Note: the PDK is modified. The flow below ran on ASAP7 with modified .lib files, in which the cells' delays, pin capacitances and power were randomly rescaled. The results are therefore not those of the original ASAP7. The other PDK files (.lef, .gds, wire RC) are unchanged.

===== src/rtl/cyphertext_reader.sv =====
// Cyphertext RAM readout: fetches a contiguous run of blocks from the RAM
// read port and streams each block out MSB byte first over valid/ready.
module cyphertext_reader #(
  parameter int TEXT_WIDTH  = 128,
  parameter int ADDR_WIDTH  = 4,
  parameter int MEMORY_SIZE = 16
) (
  input  logic                  clk_i,
  input  logic                  rst_i,
  input  logic                  start_i,
  input  logic [ADDR_WIDTH-1:0] first_addr_i,
  input  logic [ADDR_WIDTH:0]   num_blocks_i,
  output logic                  rd_en_o,
  output logic [ADDR_WIDTH-1:0] rd_addr_o,
  input  logic [TEXT_WIDTH-1:0] rd_data_i,
  output logic [7:0]            byte_o,
  output logic                  byte_valid_o,
  input  logic                  byte_ready_i,
  output logic                  last_o,
  output logic                  busy_o,
  output logic                  done_o
);

  localparam int BYTES = TEXT_WIDTH / 8;
  localparam int BCW   = (BYTES > 1) ? $clog2(BYTES) : 1;

  typedef enum logic [2:0] {
    S_IDLE,
    S_FETCH,
    S_WAIT,
    S_SEND,
    S_FINISH
  } state_t;

  state_t                  state_q, state_d;
  logic [ADDR_WIDTH-1:0]   addr_q, addr_d;
  logic [ADDR_WIDTH:0]     blk_q, blk_d;
  logic [BCW-1:0]          bcnt_q, bcnt_d;
  logic [TEXT_WIDTH-1:0]   shift_q, shift_d;
  logic [ADDR_WIDTH-1:0]   addr_next;
  logic                    xfer;

  // Address advances modulo MEMORY_SIZE, which need not be a power of two.
  assign addr_next = (addr_q == ADDR_WIDTH'(MEMORY_SIZE - 1)) ? '0 : addr_q + 1'b1;
  assign xfer      = (state_q == S_SEND) && byte_ready_i;

  // Outputs are decoded from registered state only.
  assign rd_en_o      = (state_q == S_FETCH);
  assign rd_addr_o    = addr_q;
  assign byte_valid_o = (state_q == S_SEND);
  assign byte_o       = byte_valid_o ? shift_q[TEXT_WIDTH-1 -: 8] : 8'h00;
  assign last_o       = byte_valid_o && (blk_q == (ADDR_WIDTH+1)'(1)) && (bcnt_q == '0);
  assign busy_o       = (state_q == S_FETCH) || (state_q == S_WAIT) || (state_q == S_SEND);
  assign done_o       = (state_q == S_FINISH);

  // Next-state and datapath update; everything holds unless a state says otherwise.
  always_comb begin
    state_d = state_q;
    addr_d  = addr_q;
    blk_d   = blk_q;
    bcnt_d  = bcnt_q;
    shift_d = shift_q;
    case (state_q)
      S_IDLE: begin
        if (start_i) begin
          addr_d  = first_addr_i;
          blk_d   = num_blocks_i;
          state_d = (num_blocks_i == '0) ? S_FINISH : S_FETCH;
        end
      end
      S_FETCH: state_d = S_WAIT;
      S_WAIT: begin
        // RAM data is valid the cycle after the read strobe.
        shift_d = rd_data_i;
        bcnt_d  = BCW'(BYTES - 1);
        state_d = S_SEND;
      end
      S_SEND: begin
        if (xfer) begin
          if (bcnt_q == '0) begin
            blk_d   = blk_q - 1'b1;
            addr_d  = addr_next;
            state_d = (blk_q == (ADDR_WIDTH+1)'(1)) ? S_FINISH : S_FETCH;
          end else begin
            shift_d = shift_q << 8;
            bcnt_d  = bcnt_q - 1'b1;
          end
        end
      end
      S_FINISH: state_d = S_IDLE;
      default:  state_d = S_IDLE;
    endcase
  end

  // State register; reset aborts any readout in progress without a done pulse.
  always_ff @(posedge clk_i) begin
    if (rst_i) begin
      state_q <= S_IDLE;
      addr_q  <= '0;
      blk_q   <= '0;
      bcnt_q  <= '0;
      shift_q <= '0;
    end else begin
      state_q <= state_d;
      addr_q  <= addr_d;
      blk_q   <= blk_d;
      bcnt_q  <= bcnt_d;
      shift_q <= shift_d;
    end
  end

endmodule


===== config.mk =====
export PLATFORM = asap7
export DESIGN_NAME = cyphertext_reader
export DESIGN_NICKNAME = d
export VERILOG_FILES = /design/src/rtl/cyphertext_reader.sv
export SDC_FILE = /design/constraint.sdc
export NUM_CORES = 1
export LEC_CHECK = 0
export BUFFER_PORTS_ARGS = -buffer_cell BUFx2_ASAP7_75t_R
export CELL_PAD_IN_SITES_DETAIL_PLACEMENT = 1
export CELL_PAD_IN_SITES_GLOBAL_PLACEMENT = 1
export CORE_AREA = 1 1 21.5 16.6
export CORNER = TC
export DETAILED_ROUTE_END_ITERATION = 8
export DIE_AREA = 0 0 22.5 17.6
export GPL_TIMING_DRIVEN = 0
export PLACE_DENSITY = 0.82
export RECOVER_POWER = 50
export SYNTH_ARGS = -nofsm -noshare
export SYNTH_HDL_FRONTEND = slang
export SYNTH_SLANG_ARGS = --single-unit
export TC_NLDM_LIB_FILES = /design/modified/asap7sc7p5t_AO_RVT_TT_nldm_211120.lib /design/modified/asap7sc7p5t_INVBUF_RVT_TT_nldm_220122.lib /design/modified/asap7sc7p5t_OA_RVT_TT_nldm_211120.lib /design/modified/asap7sc7p5t_SIMPLE_RVT_TT_nldm_211120.lib /design/modified/asap7sc7p5t_SEQ_RVT_TT_nldm_220123.lib

===== constraint.sdc =====
# times in ps, capacitances in fF
create_clock -name clk_i -period 174 [get_ports clk_i]
set_input_delay 26.1 -clock clk_i [delete_from_list [all_inputs] [get_ports clk_i]]
set_output_delay 26.1 -clock clk_i [all_outputs]
set_load 1 [all_outputs]

===== asap7_excerpts/config.mk =====
# Some lines of asap7/config.mk
# The design's config.mk overrides what is set with ?=.
export DONT_USE_CELLS          = *x1p*_ASAP7* *xp*_ASAP7*
export DONT_USE_CELLS          += SDF* ICG*
export MIN_ROUTING_LAYER       ?= M2
export MIN_CLK_ROUTING_LAYER   ?= M4
export MAX_ROUTING_LAYER       ?= M7

===== asap7_excerpts/tech.lef =====
# Some lines of asap7/lef/asap7_tech_1x_201209.lef
LAYER M2
  TYPE ROUTING ;
  DIRECTION HORIZONTAL ;
  WIDTH 0.018 ;
  PITCH 0.045 0.036 ;
END M2
LAYER M3
  TYPE ROUTING ;
  DIRECTION VERTICAL ;
  PITCH 0.036 ;
  WIDTH 0.018 ;
END M3
LAYER M4
  TYPE ROUTING ;
  DIRECTION HORIZONTAL ;
  PITCH 0.048 ;
  WIDTH 0.024 ;
END M4
LAYER M5
  TYPE ROUTING ;
  DIRECTION VERTICAL ;
  PITCH 0.048 ;
  WIDTH 0.024 ;
END M5
LAYER M6
  TYPE ROUTING ;
  DIRECTION HORIZONTAL ;
  PITCH 0.064 ;
  WIDTH 0.032 ;
END M6
LAYER M7
  TYPE ROUTING ;
  DIRECTION VERTICAL ;
  PITCH 0.064 ;
  WIDTH 0.032 ;
  TYPE ROUTING ;
  DIRECTION VERTICAL ;
END M7
# Some lines of asap7/lef/asap7sc7p5t_28_R_1x_220121a.lef
SITE asap7sc7p5t
  CLASS CORE ;
  SIZE 0.054 BY 0.270 ;
END asap7sc7p5t

===== asap7_excerpts/setRC.tcl =====
# Some lines of asap7/setRC.tcl
# Resistance in kohm and capacitance in fF, per um of wire. Final timing uses extracted values instead.
set_layer_rc -layer M2 -resistance 4.62311E-02 -capacitance 1.84542E-01
set_layer_rc -layer M3 -resistance 3.63251E-02 -capacitance 1.53955E-01
set_layer_rc -layer M4 -resistance 2.03083E-02 -capacitance 1.89434E-01
set_layer_rc -layer M5 -resistance 1.93005E-02 -capacitance 1.71593E-01
set_layer_rc -layer M6 -resistance 1.18619E-02 -capacitance 1.76146E-01
set_layer_rc -layer M7 -resistance 1.25311E-02 -capacitance 1.47030E-01
set_wire_rc -signal -resistance 3.23151E-02 -capacitance 1.73323E-01
set_wire_rc -clock -resistance 5.13971E-02 -capacitance 1.44549E-01

===== asap7_excerpts/modified/cells.lib =====
/* modified .lib (not the original values) */
/* Excerpt of the modified library that the flow read. It holds, for a selection of cell families,
   the type with the most total area after synthesis of run 1. Some cells of the worst setup path
   after layout of run 1 are included. Delay tables are given for some arcs of that path, cut to the
   rows and columns near its slews and loads. Where several tables fit an arc's edges, the slowest
   sets its delay; tables that set no delay on this path are left out. Further tables are examples,
   with their first few index points only. All files have the units and conditions of the first.
   Other cells, attributes and tables are omitted. */
/* /design/modified/asap7sc7p5t_AO_RVT_TT_nldm_211120.lib (modified) */
library (asap7sc7p5t_AO_RVT_TT_nldm_211120) {
  delay_model : table_lookup;
  capacitive_load_unit (1,ff);
  leakage_power_unit : "1pW";
  time_unit : "1ps";
  voltage_unit : "1V";
  input_threshold_pct_fall : 50;
  input_threshold_pct_rise : 50;
  nom_voltage : 0.7;
  output_threshold_pct_fall : 50;
  output_threshold_pct_rise : 50;
  slew_lower_threshold_pct_fall : 10;
  slew_lower_threshold_pct_rise : 10;
  slew_upper_threshold_pct_fall : 90;
  slew_upper_threshold_pct_rise : 90;
  lu_table_template (delay_template_7x7_x1) {
    variable_1 : input_net_transition;
    variable_2 : total_output_net_capacitance;
  }
  power_lut_template (power_template_7x7_x1) {
    variable_1 : input_transition_time;
    variable_2 : total_output_net_capacitance;
  }
  cell (AO21x1_ASAP7_75t_R) {
    area : 0.08748;
    leakage_power () {
      value : 70.3731;
    }
    pin (Y) {
      direction : output;
      function : "(A1 * A2) + (B)";
      timing () {
        related_pin : "A1";
        timing_sense : positive_unate;
        timing_type : combinational;
        cell_fall (delay_template_7x7_x1) {
          index_1 ("5, 10, 20");
          index_2 ("0.72, 1.44");
          values ( \
            "20.2942, 23.4231", \
            "21.8036, 24.9365", \
            "25.1601, 28.2809" \
          );
        }
      }
      internal_power () {
        related_pin : "B";
        when : "(!A1 * !A2)";
        rise_power (power_template_7x7_x1) {
          index_1 ("5, 10");
          index_2 ("0.72, 1.44, 2.88");
          values ( \
            "0.132404, 0.137715, 0.142063", \
            "0.126955, 0.131965, 0.136473" \
          );
        }
      }
    }
    pin (A1) {
      direction : input;
      capacitance : 0.583826;
      rise_capacitance : 0.583826;
      fall_capacitance : 0.574853;
    }
    pin (A2) {
      direction : input;
      capacitance : 0.598521;
      rise_capacitance : 0.598521;
      fall_capacitance : 0.59809;
    }
    pin (B) {
      direction : input;
      capacitance : 0.599274;
      rise_capacitance : 0.592735;
      fall_capacitance : 0.599274;
    }
  }
}
/* /design/modified/asap7sc7p5t_INVBUF_RVT_TT_nldm_220122.lib (modified) */
library (asap7sc7p5t_INVBUF_RVT_TT_nldm_211120) {
  lu_table_template (delay_template_7x7_x1) {
    variable_1 : input_net_transition;
    variable_2 : total_output_net_capacitance;
  }
  power_lut_template (power_template_7x7_x1) {
    variable_1 : input_transition_time;
    variable_2 : total_output_net_capacitance;
  }
  cell (BUFx2_ASAP7_75t_R) {
    area : 0.0729;
    leakage_power () {
      value : 109.141;
    }
    pin (Y) {
      direction : output;
      function : "A";
      timing () {
        related_pin : "A";
        timing_sense : positive_unate;
        timing_type : combinational;
        cell_fall (delay_template_7x7_x1) {
          index_1 ("5, 10");
          index_2 ("1.44, 2.88, 5.76");
          values ( \
            "9.78857, 11.4044, 14.1937", \
            "10.6818, 12.3091, 15.0987" \
          );
        }
      }
      internal_power () {
        related_pin : "A";
        rise_power (power_template_7x7_x1) {
          index_1 ("5, 10");
          index_2 ("1.44, 2.88, 5.76");
          values ( \
            "0.196386, 0.205778, 0.214258", \
            "0.192267, 0.200879, 0.210483" \
          );
        }
      }
    }
    pin (A) {
      direction : input;
      capacitance : 0.45948;
      rise_capacitance : 0.45948;
      fall_capacitance : 0.459438;
    }
  }
  cell (INVx1_ASAP7_75t_R) {
    area : 0.04374;
    leakage_power () {
      value : 43.9966;
    }
    pin (Y) {
      direction : output;
      function : "!A";
      timing () {
        related_pin : "A";
        timing_sense : negative_unate;
        timing_type : combinational;
        cell_rise (delay_template_7x7_x1) {
          index_1 ("5, 10");
          index_2 ("0.72, 1.44, 2.88");
          values ( \
            "3.868, 5.5111, 8.72228", \
            "4.87164, 6.5049, 9.69522" \
          );
        }
      }
    }
    pin (A) {
      direction : input;
      capacitance : 0.626127;
      rise_capacitance : 0.626127;
      fall_capacitance : 0.625843;
    }
  }
}
/* /design/modified/asap7sc7p5t_OA_RVT_TT_nldm_211120.lib (modified) */
library (asap7sc7p5t_OA_RVT_TT_nldm_211120) {
  lu_table_template (delay_template_7x7_x1) {
    variable_1 : input_net_transition;
    variable_2 : total_output_net_capacitance;
  }
  cell (OA211x2_ASAP7_75t_R) {
    area : 0.11664;
    leakage_power () {
      value : 87.1453;
    }
    pin (Y) {
      direction : output;
      function : "(A1 * B * C) + (A2 * B * C)";
      timing () {
        related_pin : "B";
        timing_sense : positive_unate;
        timing_type : combinational;
        when : "(A1 * A2 * C)";
        cell_fall (delay_template_7x7_x1) {
          index_1 ("5, 10, 20");
          index_2 ("1.44, 2.88, 5.76");
          values ( \
            "20.7031, 23.0685, 26.861", \
            "21.7329, 24.1181, 27.8883", \
            "23.6801, 26.0538, 29.8496" \
          );
        }
      }
    }
    pin (A1) {
      direction : input;
      capacitance : 0.444164;
      rise_capacitance : 0.439642;
      fall_capacitance : 0.444164;
    }
    pin (A2) {
      direction : input;
      capacitance : 0.470386;
      rise_capacitance : 0.470152;
      fall_capacitance : 0.470386;
    }
    pin (B) {
      direction : input;
      capacitance : 0.358369;
      rise_capacitance : 0.358369;
      fall_capacitance : 0.35267;
    }
    pin (C) {
      direction : input;
      capacitance : 0.368053;
      rise_capacitance : 0.368053;
      fall_capacitance : 0.360229;
    }
  }
}
/* /design/modified/asap7sc7p5t_SIMPLE_RVT_TT_nldm_211120.lib (modified) */
library (asap7sc7p5t_SIMPLE_RVT_TT_nldm_211120) {
  lu_table_template (delay_template_7x7_x1) {
    variable_1 : input_net_transition;
    variable_2 : total_output_net_capacitance;
  }
  cell (AND3x1_ASAP7_75t_R) {
    area : 0.08748;
    leakage_power () {
      value : 46.3496;
    }
    pin (Y) {
      direction : output;
      function : "(A * B * C)";
      timing () {
        related_pin : "A";
        timing_sense : positive_unate;
        timing_type : combinational;
        cell_rise (delay_template_7x7_x1) {
          index_1 ("5, 10");
          index_2 ("0.72, 1.44, 2.88");
          values ( \
            "12.0468, 14.1271, 17.6848", \
            "12.7595, 14.8658, 18.3827" \
          );
        }
      }
    }
    pin (A) {
      direction : input;
      capacitance : 0.513087;
      rise_capacitance : 0.512519;
      fall_capacitance : 0.513087;
    }
    pin (B) {
      direction : input;
      capacitance : 0.481123;
      rise_capacitance : 0.481123;
      fall_capacitance : 0.470758;
    }
    pin (C) {
      direction : input;
      capacitance : 0.480492;
      rise_capacitance : 0.480492;
      fall_capacitance : 0.469171;
    }
  }
  cell (NAND2x1_ASAP7_75t_R) {
    area : 0.08748;
    leakage_power () {
      value : 83.0243;
    }
    pin (Y) {
      direction : output;
      function : "(!A) + (!B)";
      timing () {
        related_pin : "A";
        timing_sense : negative_unate;
        timing_type : combinational;
        cell_rise (delay_template_7x7_x1) {
          index_1 ("5, 10, 20");
          index_2 ("0.72, 1.44");
          values ( \
            "6.64134, 8.53843", \
            "7.7392, 9.69856", \
            "10.0804, 12.0029" \
          );
        }
      }
    }
    pin (A) {
      direction : input;
      capacitance : 0.930772;
      rise_capacitance : 0.930772;
      fall_capacitance : 0.896733;
    }
    pin (B) {
      direction : input;
      capacitance : 0.930911;
      rise_capacitance : 0.929512;
      fall_capacitance : 0.930911;
    }
  }
  cell (NOR2x1_ASAP7_75t_R) {
    area : 0.08748;
    leakage_power () {
      value : 41.852;
    }
    pin (Y) {
      direction : output;
      function : "(!A * !B)";
      timing () {
        related_pin : "A";
        timing_sense : negative_unate;
        timing_type : combinational;
        cell_rise (delay_template_7x7_x1) {
          index_1 ("5, 10, 20");
          index_2 ("0.72, 1.44");
          values ( \
            "9.11622, 11.872", \
            "10.5931, 13.3707", \
            "12.938, 16.0287" \
          );
        }
      }
    }
    pin (A) {
      direction : input;
      capacitance : 0.771047;
      rise_capacitance : 0.742082;
      fall_capacitance : 0.771047;
    }
    pin (B) {
      direction : input;
      capacitance : 0.783229;
      rise_capacitance : 0.783229;
      fall_capacitance : 0.781327;
    }
  }
  cell (OR2x6_ASAP7_75t_R) {
    area : 0.17496;
    pin (Y) {
      direction : output;
      function : "(A) + (B)";
      timing () {
        related_pin : "B";
        timing_sense : positive_unate;
        timing_type : combinational;
        cell_fall (delay_template_7x7_x1) {
          index_1 ("5, 10, 20");
          index_2 ("5.76, 11.52, 23.04");
          values ( \
            "17.7098, 20.5382, 25.2399", \
            "18.5727, 21.3956, 26.0998", \
            "20.1979, 23.0277, 27.7356" \
          );
        }
      }
    }
    pin (A) {
      direction : input;
      capacitance : 1.01676;
      rise_capacitance : 1.01676;
      fall_capacitance : 1.01614;
    }
    pin (B) {
      direction : input;
      capacitance : 1.00292;
      rise_capacitance : 0.98079;
      fall_capacitance : 1.00292;
    }
  }
  cell (OR3x1_ASAP7_75t_R) {
    area : 0.08748;
    leakage_power () {
      value : 64.2112;
    }
    pin (Y) {
      direction : output;
      function : "(A) + (B) + (C)";
    }
    pin (A) {
      direction : input;
      capacitance : 0.591509;
      rise_capacitance : 0.591509;
      fall_capacitance : 0.589412;
    }
    pin (B) {
      direction : input;
      capacitance : 0.553062;
      rise_capacitance : 0.541743;
      fall_capacitance : 0.553062;
    }
    pin (C) {
      direction : input;
      capacitance : 0.553348;
      rise_capacitance : 0.540973;
      fall_capacitance : 0.553348;
    }
  }
  cell (OR3x2_ASAP7_75t_R) {
    area : 0.10206;
    pin (Y) {
      direction : output;
      function : "(A) + (B) + (C)";
      timing () {
        related_pin : "C";
        timing_sense : positive_unate;
        timing_type : combinational;
        cell_fall (delay_template_7x7_x1) {
          index_1 ("5, 10, 20");
          index_2 ("1.44, 2.88, 5.76");
          values ( \
            "21.7249, 24.2964, 28.3954", \
            "22.4293, 24.9999, 29.0893", \
            "23.6789, 26.2562, 30.3663" \
          );
        }
      }
    }
    pin (A) {
      direction : input;
      capacitance : 0.59146;
      rise_capacitance : 0.59146;
      fall_capacitance : 0.590717;
    }
    pin (B) {
      direction : input;
      capacitance : 0.551112;
      rise_capacitance : 0.539741;
      fall_capacitance : 0.551112;
    }
    pin (C) {
      direction : input;
      capacitance : 0.58047;
      rise_capacitance : 0.568895;
      fall_capacitance : 0.58047;
    }
  }
  cell (XNOR2x2_ASAP7_75t_R) {
    area : 0.16038;
    leakage_power () {
      value : 170.307;
    }
    pin (Y) {
      direction : output;
      function : "(A * B) + (!A * !B)";
      timing () {
        related_pin : "A";
        timing_sense : positive_unate;
        timing_type : combinational;
        when : "B";
        cell_rise (delay_template_7x7_x1) {
          index_1 ("5, 10, 20");
          index_2 ("1.44, 2.88");
          values ( \
            "19.8862, 23.2423", \
            "20.9348, 24.2904", \
            "22.9763, 26.3209" \
          );
        }
      }
    }
    pin (A) {
      direction : input;
      capacitance : 0.739218;
      rise_capacitance : 0.735979;
      fall_capacitance : 0.739218;
    }
    pin (B) {
      direction : input;
      capacitance : 0.714664;
      rise_capacitance : 0.714664;
      fall_capacitance : 0.635185;
    }
  }
}
/* /design/modified/asap7sc7p5t_SEQ_RVT_TT_nldm_220123.lib (modified) */
library (asap7sc7p5t_SEQ_RVT_TT_nldm_220123) {
  lu_table_template (delay_template_7x7) {
    variable_1 : input_net_transition;
    variable_2 : total_output_net_capacitance;
  }
  power_lut_template (passive_power_template_7x1) {
    variable_1 : input_transition_time;
  }
  cell (DFFHQNx1_ASAP7_75t_R) {
    area : 0.2916;
    leakage_power () {
      value : 117.166;
    }
    pin (QN) {
      direction : output;
      function : "IQN";
      timing () {
        related_pin : "CLK";
        timing_sense : non_unate;
        timing_type : rising_edge;
        cell_fall (delay_template_7x7) {
          index_1 ("5, 10, 20");
          index_2 ("0.72, 1.44");
          values ( \
            "28.1458, 31.39", \
            "29.2239, 32.4672", \
            "31.2522, 34.4964" \
          );
        }
      }
    }
    pin (CLK) {
      direction : input;
      capacitance : 0.498473;
      rise_capacitance : 0.49819;
      fall_capacitance : 0.498473;
      internal_power () {
        when : "(!D * !QN)";
        fall_power (passive_power_template_7x1) {
          index_1 ("5, 10");
          values ( \
            "0.883709, 0.878424" \
          );
        }
      }
    }
    pin (D) {
      direction : input;
      capacitance : 0.586763;
      rise_capacitance : 0.586763;
      fall_capacitance : 0.583491;
    }
    ff (IQN,IQNN) {
      clocked_on : "CLK";
      next_state : "!D";
    }
  }
}

(results with the modified .lib)
# [Yosys cells after proc, flatten, opt, wreduce, memory -nomap -nowiden]
# Index checks and enable logic that the tools add are counted.
[totals] wordCells=53 in_bits=141 output_inout_bits=17 reg_bits=144
[classes] addsub=3 muxes=22 n_eq_ne=10 reduce_logical=13
[ops] op="2-to-1 mux 128 bit" count=2
[ops] op="one-hot mux 128 bit (2 select lines)" count=1
[ops] op="2-to-1 mux 4 bit" count=6
[ops] op="one-hot mux 4 bit (2 select lines)" count=2
[ops] op="2-to-1 mux 3 bit" count=5
[ops] op="2-to-1 mux 5 bit" count=3
[ops] op="one-hot mux 3 bit (4 select lines)" count=1
[ops] op="one-hot mux 5 bit (2 select lines)" count=1
[ops] op="2-to-1 mux 8 bit" count=1
[ops] op="equality test 3 x 2 -> 1 bit (second input constant)" count=2
[ops] op="AND reduction 3 bit" count=2
[ops] op="equality test 5 x 1 -> 1 bit (second input constant)" count=1
[ops] op="logical NOT 5 bit" count=1
[ops] op="subtractor 5 x 1 -> 5 bit (second input constant)" count=1
[ops] op="adder 4 x 1 -> 4 bit (second input constant)" count=1
[ops] op="equality test 4 bit (second input constant)" count=1
[ops] op="logical NOT 4 bit" count=1
[ops] op="!= test 2 x 1 -> 1 bit (second input constant)" count=2
[ops] op="!= test 2 bit (second input constant)" count=2
[ops] op="AND reduction 4 bit" count=1
[ops] op="nonzero test 2 bit" count=2
[ops] op="subtractor 4 x 1 -> 4 bit (second input constant)" count=1
[ops] op="equality test 3 x 1 -> 1 bit (second input constant)" count=1
[ops] op="equality test 3 bit (second input constant)" count=1
[ops] op="other kinds (3)" count=6

# [Logic depth before layout (Yosys ltp)]
# Gate-level depths: netlist of run 1.
[depth] depth_word=5 ltp_mapped=9 ltp_nobuf=5

# [Worst setup path after synthesis of run 1]
# No wires, ideal clock.
[synth_path] path_type="reg-to-reg" startpoint="register bcnt_q[0]" endpoint="register shift_q[10]" path_stages_with_launch=8 setup_time_ps=2.7 n_path_buf=3 arrival_time_ps=177.3 path_slack_ps=-6.0 t_required_ps=171.3 synth_period_minus_slack_ps=180.0 cell_sequence="DFFHQNx1 -> AND4x1 -> AOI211x1 -> BUFx3 -> BUFx3 -> AO21x1 -> OA211x2 -> BUFx2"
[synth_between] elab_chain_len=3
[synth_rtl] item="start, declared" line_no="38" rtl="logic [BCW-1:0] bcnt_q, bcnt_d;"
[synth_rtl] item="start signal, assigned" line_no="107" rtl="bcnt_q <= bcnt_d;"
[synth_rtl] item="logical NOT 4 bit" line_no="80" rtl="if (bcnt_q == '0) begin"
[synth_rtl] item="!= test 2 bit (no source line)"
[synth_rtl] item="AND reduction 3 bit (no source line)"
[synth_rtl] item="end signal, assigned" line_no="108" rtl="shift_q <= shift_d;"
[synth_rtl] item="end, declared" line_no="39" rtl="logic [TEXT_WIDTH-1:0] shift_q, shift_d;"
# No other way between the ends.
# A chain may end at the register's enable or synchronous reset.

# [Worst setup path in the final report of run 1]
[layout_path] startpoint="register state_q[0]" endpoint="register shift_q[30]"
[layout_between] elab_chain_len=4 word_cells_on_any_way=8 cone_classes="4 x eq/ne; 1 x mux; 3 x reduce/logical"
[layout_rtl] item="start, declared" line_no="35" rtl="state_t state_q, state_d;"
[layout_rtl] item="start signal, assigned" line_no="104" rtl="state_q <= state_d;"
[layout_rtl] item="equality test 3 x 2 -> 1 bit" line_no="45, 63"
[layout_rtl] item="logical AND 1 bit" line_no="45" rtl="assign xfer = (state_q == S_SEND) && byte_ready_i;"
[layout_rtl] item="!= test 2 x 1 -> 1 bit (no source line)"
[layout_rtl] item="AND reduction 3 bit (no source line)"
# Several ways; a longest one is shown, not always the timed one.

# [Cells and area after synthesis of run 1, for the excerpt's cell types]
[synth_cells_by_type] cell_type="DFFHQNx1" count=144 total_area_um2=41.990
[synth_cells_by_type] cell_type="AO21x1" count=260 total_area_um2=22.745
[synth_cells_by_type] cell_type="BUFx2" count=221 total_area_um2=16.111
[synth_cells_by_type] cell_type="OA211x2" count=128 total_area_um2=14.930
[synth_cells_by_type] cell_type="AND3x1" count=136 total_area_um2=11.897
[synth_cells_by_type] cell_type="INVx1" count=147 total_area_um2=6.430
[synth_cells_by_type] cell_type="NAND2x1" count=21 total_area_um2=1.837
[synth_cells_by_type] cell_type="NOR2x1" count=8 total_area_um2=0.700
[synth_cells_by_type] cell_type="OR3x1" count=5 total_area_um2=0.437
[synth_cells_by_type] cell_type="XNOR2x2" count=1 total_area_um2=0.160
[synth_cells_by_type] cell_type="types not in the excerpt (12)" count=61 total_area_um2=6.940
[synth_cells_by_type] cell_type="total" count=1132 total_area_um2=124.178

# [Cell delays on the worst setup path of the routed design of run 1]
# Loads are pin plus wire capacitance. Wire resistance can move a delay away from a plain table lookup.
[layout_path_start] path_type="reg-to-reg" launch_clock_arrival_ps=40.0
[layout_arcs] cell_type="DFFHQNx1" pins="CLK->QN" edge_in_out="rise->fall" wire_delay_in_ps=0.0 in_slew_ps=9.0 output_load_fF=1.17 cell_delay_ps=31.0 t_out_ps=71.0
[layout_arcs] cell_type="BUFx6f" pins="A->Y" edge_in_out="fall->fall" wire_delay_in_ps=0.1 in_slew_ps=14.0 output_load_fF=7.25 cell_delay_ps=11.4 t_out_ps=82.5
[layout_arcs] cell_type="OR2x6" pins="B->Y" edge_in_out="fall->fall" wire_delay_in_ps=1.2 in_slew_ps=8.3 output_load_fF=6.68 cell_delay_ps=18.4 t_out_ps=102.1
[layout_arcs] cell_type="OR3x2" pins="C->Y" edge_in_out="fall->fall" wire_delay_in_ps=0.2 in_slew_ps=10.4 output_load_fF=5.53 cell_delay_ps=28.6 t_out_ps=131.0
[layout_arcs] cell_type="BUFx6f" pins="A->Y" edge_in_out="fall->fall" wire_delay_in_ps=0.2 in_slew_ps=18.2 output_load_fF=8.22 cell_delay_ps=11.6 t_out_ps=142.8
[layout_arcs] cell_type="BUFx4f" pins="A->Y" edge_in_out="fall->fall" wire_delay_in_ps=2.8 in_slew_ps=12.4 output_load_fF=7.22 cell_delay_ps=12.6 t_out_ps=158.2
[layout_arcs] cell_type="AO21x1" pins="A1->Y" edge_in_out="fall->fall" wire_delay_in_ps=0.9 in_slew_ps=9.9 output_load_fF=0.47 cell_delay_ps=20.7 t_out_ps=179.8
[layout_arcs] cell_type="OA211x2" pins="B->Y" edge_in_out="fall->fall" wire_delay_in_ps=0.0 in_slew_ps=8.3 output_load_fF=0.57 cell_delay_ps=20.0 t_out_ps=199.8
[layout_arcs] cell_type="BUFx2" pins="A->Y" edge_in_out="fall->fall" wire_delay_in_ps=0.0 in_slew_ps=7.4 output_load_fF=0.66 cell_delay_ps=9.3 t_out_ps=209.1
[layout_capture] arrival_time_ps=209.2 t_required_ps=210.3 path_slack_ps=1.1

(results with the modified .lib)
==> key figures, run 1 <==
Worst setup path
  • Startpoint Class: flip-flop
  • Worst reg-to-reg path cell count: 8
  • Slowest cell on crit path: DFFHQNx1
  • Buf+Inv Stages, Crit Path: 4
  • Worst Setup EP: shift_q[30]
  • Flop-to-flop setup slack: 1 ps
  • CP most frequent cell: BUFx6f
  • Setup crit end kind: flip-flop
  • Reg2reg end: shift_q[30]
  • WP data arrival: 209 ps
  • Reg2reg start: state_q[0]
  • CP Depth: 8
  • Largest incremental delay on the critical path: 31 ps
  • Top delay family on crit path: simple AND/OR/NAND/NOR gates
  • Worst Setup SP: state_q[0]
  • Critical path, cell by cell: BUFx6f > OR2x6 > OR3x2 > BUFx6f > BUFx4f > AO21x1 > OA211x2 > BUFx2
  • Required @ worst endpoint: 210 ps
  • CP Max Fanout: 10
  • Crit Path Class: flip-flop to flip-flop

Detailed routing
  • Initial DRC count: 235
  • DR vias: 10,800
  • Detailed Routing Iterations Pass 1: 4
  • Routed WL: 3.49 mm
  • DR top layer: M5
  • Wire length per cell: 2.40 µm
  • DR WL M4: 359 µm
  • M2 WL: 1.45 mm
  • DR vias/cell: 7.46
  • Routed Antenna Nets: 0
  • M3 wire length: 1.55 mm
  • DRC Markers: 0

Cells and area
  • Area growth syn-to-layout: 19.8%
  • Layout cell share with drive strength beyond 1: 44.1%
  • Post-layout util: 47.2%
  • Final net count: 1,465
  • Non-Filler Instances: 1,451
  • N_diodes: 0
  • Area of the multi-input gates: 59.1 µm²
  • Reg area: 42.0 µm²
  • Fill cells: 2,265

STA
  • Tcrit/Tclk final: 99.4%
  • Setup TNS: 0 ps
  • Worst slew pin tran: 39.0 ps
  • Max Freq: 5.78 GHz
  • Layout Skew: 7.95 ps
  • Final Critical Period: 173 ps
  • Slew margin rel.: 87.8%
  • Hold Fails Final Rpt: 0
  • RSZ-0062 raised after global routing: yes
  • Slew Limit Fails: 0
  • Setup violators final: 0

Worst hold path
  • Hold Crit Start: rd_data_i[7]
  • Worst hold path type: input port to flip-flop
  • Cells on Worst Hold Path: 3

Clock network
  • Num CTS Buffers: 17
  • Worst skew pair latency: 46 ps
  • Max Root-Sink Buffers: 2
  • Clk root buf: BUFx4
  • CTS Sinks: 144
  • H-tree depth: 4
  • TritonCTS clock tree: built
  • Worst-path clk slew: 9 ps
  • Post-CTS Hold Fix Bufs: 0

Synthesis
  • Post-synthesis cell area: 124 µm²
  • Fraction of registers with async set/reset: 0%
  • Synth Warn #: 1
  • Most frequent cell after synthesis: AO21x1
  • Share of Yosys cell area claimed by the top area cell type: 33.8%
  • Post-synth top cells: AO21x1, BUFx2, INVx1, DFFHQNx1, AND3x1
  • Dominant synthesized flop cell: DFFHQNx1
  • Synth area leaders: DFFHQNx1, AO21x1, BUFx2
  • Syn Area/Cell: 0.110 µm²
  • Dominant cell type by area after synthesis: DFFHQNx1
  • Sequential fraction of the synthesis area: 33.8%
  • Syn_nets: 1,273
  • Cell variety after synth: 22
  • Synth Instances: 1,132
  • Seq cells post-synth: 144

Placed design
  • GP Congestion: 0.590
  • Port Buffers: 156
  • Hpwl dp: 2.53 mm
  • DP Cell Count: 1,402

Floorplanning
  • I/O Pins: 158
  • Core area: 315 µm²
  • Die area: 396 µm²
  • # rows: 57
  • Die H: 17.6 µm
  • Die width: 22.5 µm
  • Initial Util: 39.4%

Run status
  • Status: finished, final reports clean

Global route
  • Gr usage total: 10.5%
  • GRT overflow: 0
  • First-pass GRT wire length: 5.24 mm
  • Number of global-route vias before repair: 10,100
  • Largest net degree at the start of global routing: 20

Pwr
  • Maximum vdd drop: 8.06 mV
  • Pleak: 96.1 nW
  • Total power: 0.00461 W
  • Power Density: 31,000 nW/µm²

Run
  • Max-Cap Viols: 0
registers in the layout, indices dropped and copies added, names as in the netlist:
register   cells
shift_q      128
rd_addr_o      4
state_q        3
blk_q          5
bcnt_q         4
power by group:
part	total, W	switching (W)	internal, W
registers	0.00203	0.0000561	0.00197
clock network	0.00118	0.000440	0.000743
logic	0.00140	0.000537	0.000861
total	0.00461	0.00103	0.00358
per-stage QoR:
step                cell area (µm²)  worst slack (ps)  hold WS [ps]
floorplan                       124             -2.45          35.0
global placement                139             -28.4          45.3
detailed placement              139             -31.4          45.5
CTS                             147             -1.91          1.28
global route                    149             -1.64          1.77
finish                          149              1.12          3.25
worst min path at each step:
stage                       to  slack [ps]
global placement    shift_q[7]          45
detailed placement  shift_q[1]          46
finish              shift_q[7]           3
floorplan           shift_q[0]          35
CTS                 shift_q[7]           1
global route        shift_q[7]           2
worst reg2reg max path, stage by stage, from the launching register on:
cell and delay, ps:
DFFHQNx1 31, BUFx6f 11, OR2x6 20, OR3x2 29, BUFx6f 12, BUFx4f 15
AO21x1 22, OA211x2 20, BUFx2 9
cell type report:
| type | instances | area share (%) |
|---|---|---|
| clock inverters | 8 | 0.500 |
| flip-flops and latches | 144 | 28.2 |
| plain buffers | 228 | 12.6 |
| multi-input cells | 610 | 39.7 |
| inverters | 147 | 4.37 |
| well taps | 114 | 2.23 |
| repair buffers | 176 | 8.87 |
| clock buffers | 24 | 3.51 |
repair_timing:
action                     CTS  global route
setup endpoints to repair  143           140
gates resized for setup     42            53
gates cloned                 1             0
pin swaps                    7            17
setup buffers               10             9
routing by layer:
| metal | vias up | track usage [%] |
|---|---|---|
| M7 | - | 0 |
| M6 | 0 | 0 |
| M5 | 0 | 2.58 |
| M4 | 105 | 2.62 |
| M3 | 657 | 19.6 |
| M2 | 5912 | 26.5 |
| M1 | 4157 | - |
layout by cell type, fill, tap and decap left out, types with 9 or more instances in the layout:
master / synthesis / final
BUFx4f: 0 / 9
BUFx10: 0 / 16
AOI21x1: 10 / 10
AND3x1: 136 / 136
BUFx2: 221 / 337
AND4x1: 10 / 9
OA211x2: 128 / 128
DFFHQNx1: 144 / 144
AO21x1: 260 / 260
NAND2x1: 21 / 18
BUFx6f: 0 / 19
INVx1: 147 / 145
BUFx3: 10 / 39
logic make-up (layout without fill, tap and decap cells):
| group | after synthesis | in the layout | share of synthesized area, % |
|---|---|---|---|
| xor+xnor | 1 | 1 | 0.129 |
| simple gates | 190 | 190 | 13.6 |
| compound gates | 419 | 419 | 33.6 |
| buf+inv | 378 | 583 | 18.9 |
| flops | 144 | 144 | 33.8 |
(Power assumes the default switching activity.)
==> run 2: changes to the inputs <==
--- a/config.mk
+++ b/config.mk
@@ -13,6 +13,7 @@
 export DETAILED_ROUTE_END_ITERATION = 8
 export DIE_AREA = 0 0 22.5 17.6
 export GPL_TIMING_DRIVEN = 0
+export MAX_ROUTING_LAYER = M5
 export PLACE_DENSITY = 0.82
 export RECOVER_POWER = 50
 export SYNTH_ARGS = -nofsm -noshare
(results with the modified .lib)
==> run 2 against run 1 <==
Setup slack better by 0.23 ps. Clock skew up 0.63 ps. Register-to-register slack about the same. Clock-buffer cell count unchanged. Die area unchanged. Utilization up 0.31 points.
==> key figures, run 2 (synthesis results as in run 1) <==
Run status
  • Status: finished, final reports clean

Cells and area
  • Layout cell share with drive strength beyond 1: 44.2% (about the same)
  • Most frequent cells in the layout: BUFx2, AO21x1, INVx1
  • Area growth syn-to-layout: 20.6%
  • Biggest register: shift_q
  • N_diodes: 0 (unchanged)
  • Commonest non-fill, non-tap cell in the layout: BUFx2
  • Max FFs per register: 128 (unchanged)
  • Final net count: 1,466 (+0.068%)
  • Top Registers: shift_q (128), blk_q (5)
  • Fill cells: 2,258 (-0.31%)
  • Post-layout util: 47.6% (+0.31 points)

Detailed routing
  • Initial DRC count: 234 (-0.43%)
  • DR vias/cell: 7.39 (-1.0%)
  • M3 wire length: 1.54 mm (-0.97%)
  • DR top layer: M5
  • Routed Antenna Nets: 0 (unchanged)
  • Routed WL: 3.50 mm (+0.17%)
  • DR WL M4: 315 µm (-12%)
  • Wire length per cell: 2.41 µm (+0.10%)
  • DRC Markers: 0 (unchanged)
  • Detailed Routing Iterations Pass 1: 4 (unchanged)
  • M2 WL: 1.51 mm (+3.9%)
  • DR vias: 10,700 (-0.93%)

Floorplanning
  • I/O Pins: 158 (unchanged)
  • Die area: 396 µm² (unchanged)
  • # rows: 57 (unchanged)
  • Die H: 17.6 µm (unchanged)
  • Initial Util: 39.4% (unchanged)
  • Die width: 22.5 µm (unchanged)
  • Core area: 315 µm² (unchanged)

STA
  • Layout Skew: 8.57 ps (+0.626 ps)
  • Max Freq: 5.79 GHz (+0.13%)
  • Hold Fails Final Rpt: 0 (unchanged)
  • Slew margin rel.: 88.0% (+0.14 points)
  • Setup violators final: 0 (unchanged)
  • Worst slew pin tran: 38.6 ps (-0.436 ps)
  • Final Critical Period: 173 ps (-0.229 ps)
  • Tcrit/Tclk final: 99.2% (-0.13 points)
  • Slew Limit Fails: 0 (unchanged)
  • RSZ-0062 raised after global routing: yes

Placed design
  • GP Congestion: 0.657 (+11%)
  • Port Buffers: 156 (unchanged)
  • Hpwl dp: 2.53 mm (unchanged)

Clock network
  • TritonCTS clock tree: built
  • CTS Sinks: 144 (unchanged)
  • H-tree depth: 4 (unchanged)
  • Num CTS Buffers: 17 (unchanged)
  • Worst skew pair latency: 47 ps (about the same)
  • Max Root-Sink Buffers: 2 (unchanged)
  • Clk root buf: BUFx4
  • Post-CTS Hold Fix Bufs: 0 (unchanged)
  • Worst-path clk slew: 10 ps (about the same)

Global route
  • First-pass GRT wire length: 5.25 mm (+0.19%)
  • Number of global-route vias before repair: 10,100 (-0.32%)
  • Gr usage total: 13.7% (+3.2 points)
  • Largest net degree at the start of global routing: 20 (unchanged)
  • GRT overflow: 0 (unchanged)

Worst setup path
  • CP Max Fanout: 10 (unchanged)
  • Setup crit end kind: flip-flop
  • Required @ worst endpoint: 210 ps (about the same)
  • Crit Path Class: flip-flop to flip-flop
  • Startpoint Class: flip-flop
  • Worst reg-to-reg path cell count: 8 (unchanged)
  • WP data arrival: 209 ps (about the same)

Pwr
  • Power Density: 31,000 nW/µm² (about the same)
  • Pleak: 98.1 nW (+2.1%)
  • Total power: 0.00464 W (+0.57%)
  • Maximum vdd drop: 8.10 mV (+0.46%)

Worst hold path
  • Worst hold path type: input port to flip-flop
  • Cells on Worst Hold Path: 3 (unchanged)

Run
  • Max-Cap Viols: 0 (unchanged)
==> run 2: cell types whose count changed in the layout (fill, tap and decap cells not counted), sizes merged <==
cell / delta
BUF: +1
==> run 2: timing repair <==
action,CTS,global route
gates resized for setup,43,64
setup buffers,10,9
cloned,1,1
endpoints found under the hold margin,0,0
pin swaps,7,24
setup endpoints to repair,143,139
==> run 2: critical path: stages (launching register included) <==
cell	delay, ps
DFFHQNx1	33
AND4x2	21
AOI211x1	16
BUFx3	14
BUFx3	11
BUFx4f	11
AO21x1	22
OA211x2	20
BUFx2	9
==> run 2: cell type report <==
class / instances / area (µm²) / share of cell area (%)
well taps: 114 / 3.32 / 2.22
flip-flops and latches: 144 / 42.0 / 28.0
plain buffers: 228 / 19.6 / 13.1
repair buffers: 177 / 13.3 / 8.91
multi-input cells: 610 / 59.1 / 39.5
inverters: 147 / 6.49 / 4.33
clock buffers: 24 / 5.22 / 3.48
clock inverters: 8 / 0.744 / 0.496
==> run 2: worst paths after layout <==
kind,slack [ps],start,end
setup / recovery,1,bcnt_q[1],shift_q[116]
hold / removal,2,rd_data_i[7],shift_q[7]
setup reg to reg,1,bcnt_q[1],shift_q[116]
hold reg to reg,47,state_q[0],state_q[1]
==> run 2: power breakdown <==
group | total (W) | leakage (nW) | internal [W] | switching, W
Combinational | 0.00143 | 74.6 | 0.000885 | 0.000542
Sequential | 0.00203 | 16.4 | 0.00197 | 0.0000561
Clock | 0.00118 | 7.10 | 0.000742 | 0.000440
==> run 2: per-layer routing <==
layer  GRT usage (%)  vias to the layer above
M1                 -                     4159
M2              26.7                     5840
M3              19.5                      623
M4              2.41                      108
M5              2.68                        0
M6                 -                        0
M7                 -                        -
==> run 2: through the flow <==
step                      hold slack [ps]  cell area (µm²)  setup WS [ps]  cells  setup TNS (ps)
after detailed placement             45.5              139          -31.5   1402           -3084
final                                2.08              150           1.35   1452               0
after CTS                            1.24              147          -2.03   1442           -30.2
after floorplan                      35.0              124          -2.45   1132            -208
after global routing                 1.77              150          -1.59   1452           -42.4
after global placement               45.3              139          -28.4   1402           -2760
==> run 3: changes to the inputs <==
--- a/config.mk
+++ b/config.mk
@@ -10,12 +10,14 @@
 export CELL_PAD_IN_SITES_GLOBAL_PLACEMENT = 1
 export CORE_AREA = 1 1 21.5 16.6
 export CORNER = TC
+export CTS_BUF_LIST = BUFx4_ASAP7_75t_R BUFx8_ASAP7_75t_R BUFx16f_ASAP7_75t_R
 export DETAILED_ROUTE_END_ITERATION = 8
 export DIE_AREA = 0 0 22.5 17.6
 export GPL_TIMING_DRIVEN = 0
 export MAX_ROUTING_LAYER = M5
 export PLACE_DENSITY = 0.82
 export RECOVER_POWER = 50
+export SETUP_SLACK_MARGIN = 5.0
 export SYNTH_ARGS = -nofsm -noshare
 export SYNTH_HDL_FRONTEND = slang
 export SYNTH_SLANG_ARGS = --single-unit
(results with the modified .lib)
==> run 3 against run 2 <==
The run now ends with setup timing unresolved. Final cell count is 2.5% higher. Via count grew 1.8%. Critical path depth up 5. Critical endpoint is now shift_q[66]. Sequential power hardly changed.
==> key figures, run 3 (synthesis results as in run 1) <==
Pwr
  • Maximum vdd drop: 10.1 mV (+25%)
  • Power Density: 31,700 nW/µm² (+2.4%)
  • Pleak: 108 nW (+9.8%)

Run
  • Max-Cap Viols: 0 (unchanged)

Placed design
  • GP Congestion: 0.641 (-2.4%)
  • Hpwl dp: 2.51 mm (-0.84%)
  • Port Buffers: 156 (unchanged)

Run status
  • Status: finished, violations left
  • Failing checks: setup timing

Clock network
  • TritonCTS clock tree: built
  • H-tree depth: 4 (unchanged)
  • CTS Sinks: 144 (unchanged)
  • Max Root-Sink Buffers: 2 (unchanged)
  • Worst skew pair latency: 52 ps (+5 ps)
  • Num CTS Buffers: 17 (unchanged)
  • Clk root buf: BUFx4
  • Worst-path clk slew: 10 ps (about the same)

Worst setup path
  • Buf+Inv Stages, Crit Path: 10 (+6)
  • Largest incremental delay on the critical path: 28 ps (-5 ps)
  • CP most frequent cell: BUFx3
  • Reg2reg end: shift_q[66]
  • Top delay family on crit path: buffers and inverters
  • WP data arrival: 222 ps (+13 ps)
  • Setup crit end kind: flip-flop
  • Startpoint Class: flip-flop
  • Worst Setup EP: shift_q[66]
  • CP Depth: 13 (+5)
  • CP Max Fanout: 7 (-3)
  • Critical path, cell by cell: BUFx3 > BUFx3 > INVx2 > AOI211x1 > BUFx3 > BUFx3 > BUFx3 > NAND2x2 > BUFx6f > BUFx6f > BUFx4f > OA211x2 > BUFx2
  • Slowest cell on crit path: DFFHQNx1
  • Required @ worst endpoint: 216 ps (+6 ps)
  • Worst reg-to-reg path cell count: 13 (+5)
  • Flop-to-flop setup slack: -6 ps (-7 ps)
  • Crit Path Class: flip-flop to flip-flop
  • Worst Setup SP: state_q[0]
  • Reg2reg start: state_q[0]

Global route
  • Largest net degree at the start of global routing: 17 (-15%)
  • First-pass GRT wire length: 5.18 mm (-1.4%)
  • Number of global-route vias before repair: 9,989 (-0.86%)
  • Gr usage total: 13.5% (-0.20 points)
  • GRT overflow: 0 (unchanged)

Worst hold path
  • Cells on Worst Hold Path: 4 (+1)
  • Worst hold path type: input port to flip-flop

STA
  • RSZ-0062 raised after global routing: yes
  • Final Critical Period: 180 ps (+7.44 ps)
  • Setup violators final: 76 (+76)
  • Worst slew pin tran: 53.8 ps (+15.3 ps)
  • Setup TNS: -283 ps (-283 ps)
  • Max Freq: 5.55 GHz (-4.1%)
  • Tcrit/Tclk final: 103% (+4.3 points)
  • WHS: 0.570 ps (-1.51 ps)
  • Slew Limit Fails: 0 (unchanged)
  • Slew margin rel.: 83.2% (-4.8 points)
  • Worst setup margin: -6.09 ps (-7.44 ps)
  • Layout Skew: 4.43 ps (-4.14 ps)
  • Hold Fails Final Rpt: 0 (unchanged)

Floorplanning
  • Initial Util: 39.4% (unchanged)
  • I/O Pins: 158 (unchanged)
  • Die width: 22.5 µm (unchanged)
  • Core area: 315 µm² (unchanged)
  • Die area: 396 µm² (unchanged)
  • # rows: 57 (unchanged)
  • Die H: 17.6 µm (unchanged)

Detailed routing
  • Routed Antenna Nets: 0 (unchanged)
  • DR vias/cell: 7.33 (-0.78%)
  • DR vias: 10,900 (+1.8%)
  • Routed WL: 3.55 mm (+1.6%)
  • Wire length per cell: 2.39 µm (-0.89%)
  • DRC Markers: 0 (unchanged)
  • Initial DRC count: 225 (-3.8%)
  • Detailed Routing Iterations Pass 1: 4 (unchanged)

Cells and area
  • Post-layout util: 49.5% (+1.9 points)
  • Biggest register: shift_q
  • Max FFs per register: 128 (unchanged)
  • N_diodes: 0 (unchanged)
  • Final net count: 1,503 (+2.5%)
  • Top Registers: shift_q (128), blk_q (5)
  • Area growth syn-to-layout: 25.6%
  • Most frequent cells in the layout: BUFx2, AO21x1, INVx1, DFFHQNx1, AND3x1
  • Commonest non-fill, non-tap cell in the layout: BUFx2
  • Layout cell share with drive strength beyond 1: 45.7% (+1.6 points)
[run 3: cell count changes in the layout (fill, tap and decap cells not counted), sizes merged]
cell | before | now
BUF | 429 | 462
INV | 155 | 159
[run 3: worst reg2reg max path, stage delays in order, from the launching register on]
cell and delay, ps:
DFFHQNx1 28, BUFx3 12, BUFx3 10, INVx2 5, AOI211x1 17, BUFx3 13
BUFx3 10, BUFx3 10, NAND2x2 11, BUFx6f 13, BUFx6f 11, BUFx4f 10
OA211x2 14, BUFx2 8
[run 3: through the flow]
| step | cells | setup slack (ps) | total power [W] | area [µm²] |
|---|---|---|---|---|
| finish | 1489 | -6.09 | 0.00494 | 156 |
| global route | 1489 | -9.37 | 0.00505 | 156 |
| CTS | 1468 | -3.16 | 0.00482 | 151 |
| detailed placement | 1402 | -29.0 | 0.00337 | 139 |
| global placement | 1402 | -27.7 | 0.00336 | 139 |
| floorplan | 1132 | -2.45 | 0.00317 | 124 |
[run 3: what timing repair did]
item | 4_1_cts | 5_1_grt
hold buffers | 9 | 0
gates resized for setup | 81 | 71
setup buffers | 27 | 14
setup endpoints to repair | 147 | 149
gates cloned | 1 | 8
pin swaps | 18 | 17
endpoints found under the hold margin | 9 | 0
[run 3: routing by layer]
layer  track usage, %  wire length (µm)  vias up
M1                  -                 -     4233
M2               26.6              1550     5942
M3               18.8              1540      624
M4               2.37               331      119
M5               3.01               135        0
M6                  -                 0        0
M7                  -                 0        -
[run 3: layout make-up]
type                       instances  area, µm²
clock buffer                      20       6.20
tap                              114       3.32
fill                            2278        159
inverter                         147       6.52
timing repair buffer             215       17.5
multi-input combinational        610       59.3
buffer                           227       20.1
clock inverter                    12      0.991
sequential                       144       42.0
[run 3: how the worst min path moves through the flow]
stage / endpoint / start / slack [ps]
6_report: shift_q[5] / rd_data_i[5] / 0.6
5_1_grt: shift_q[5] / rd_data_i[5] / 0.3
4_1_cts: shift_q[5] / rd_data_i[5] / 0.2
3_5_place_dp: shift_q[5] / rd_data_i[5] / 45
3_3_place_gp: shift_q[5] / rd_data_i[5] / 45
2_1_floorplan: shift_q[0] / rd_data_i[0] / 35
[run 3: power by group]
group          total [W]  internal, W  switching (W)  leakage [nW]
logic            0.00153     0.000965       0.000560          82.4
registers        0.00203      0.00198      0.0000557          16.4
clock network    0.00139     0.000902       0.000483          8.84
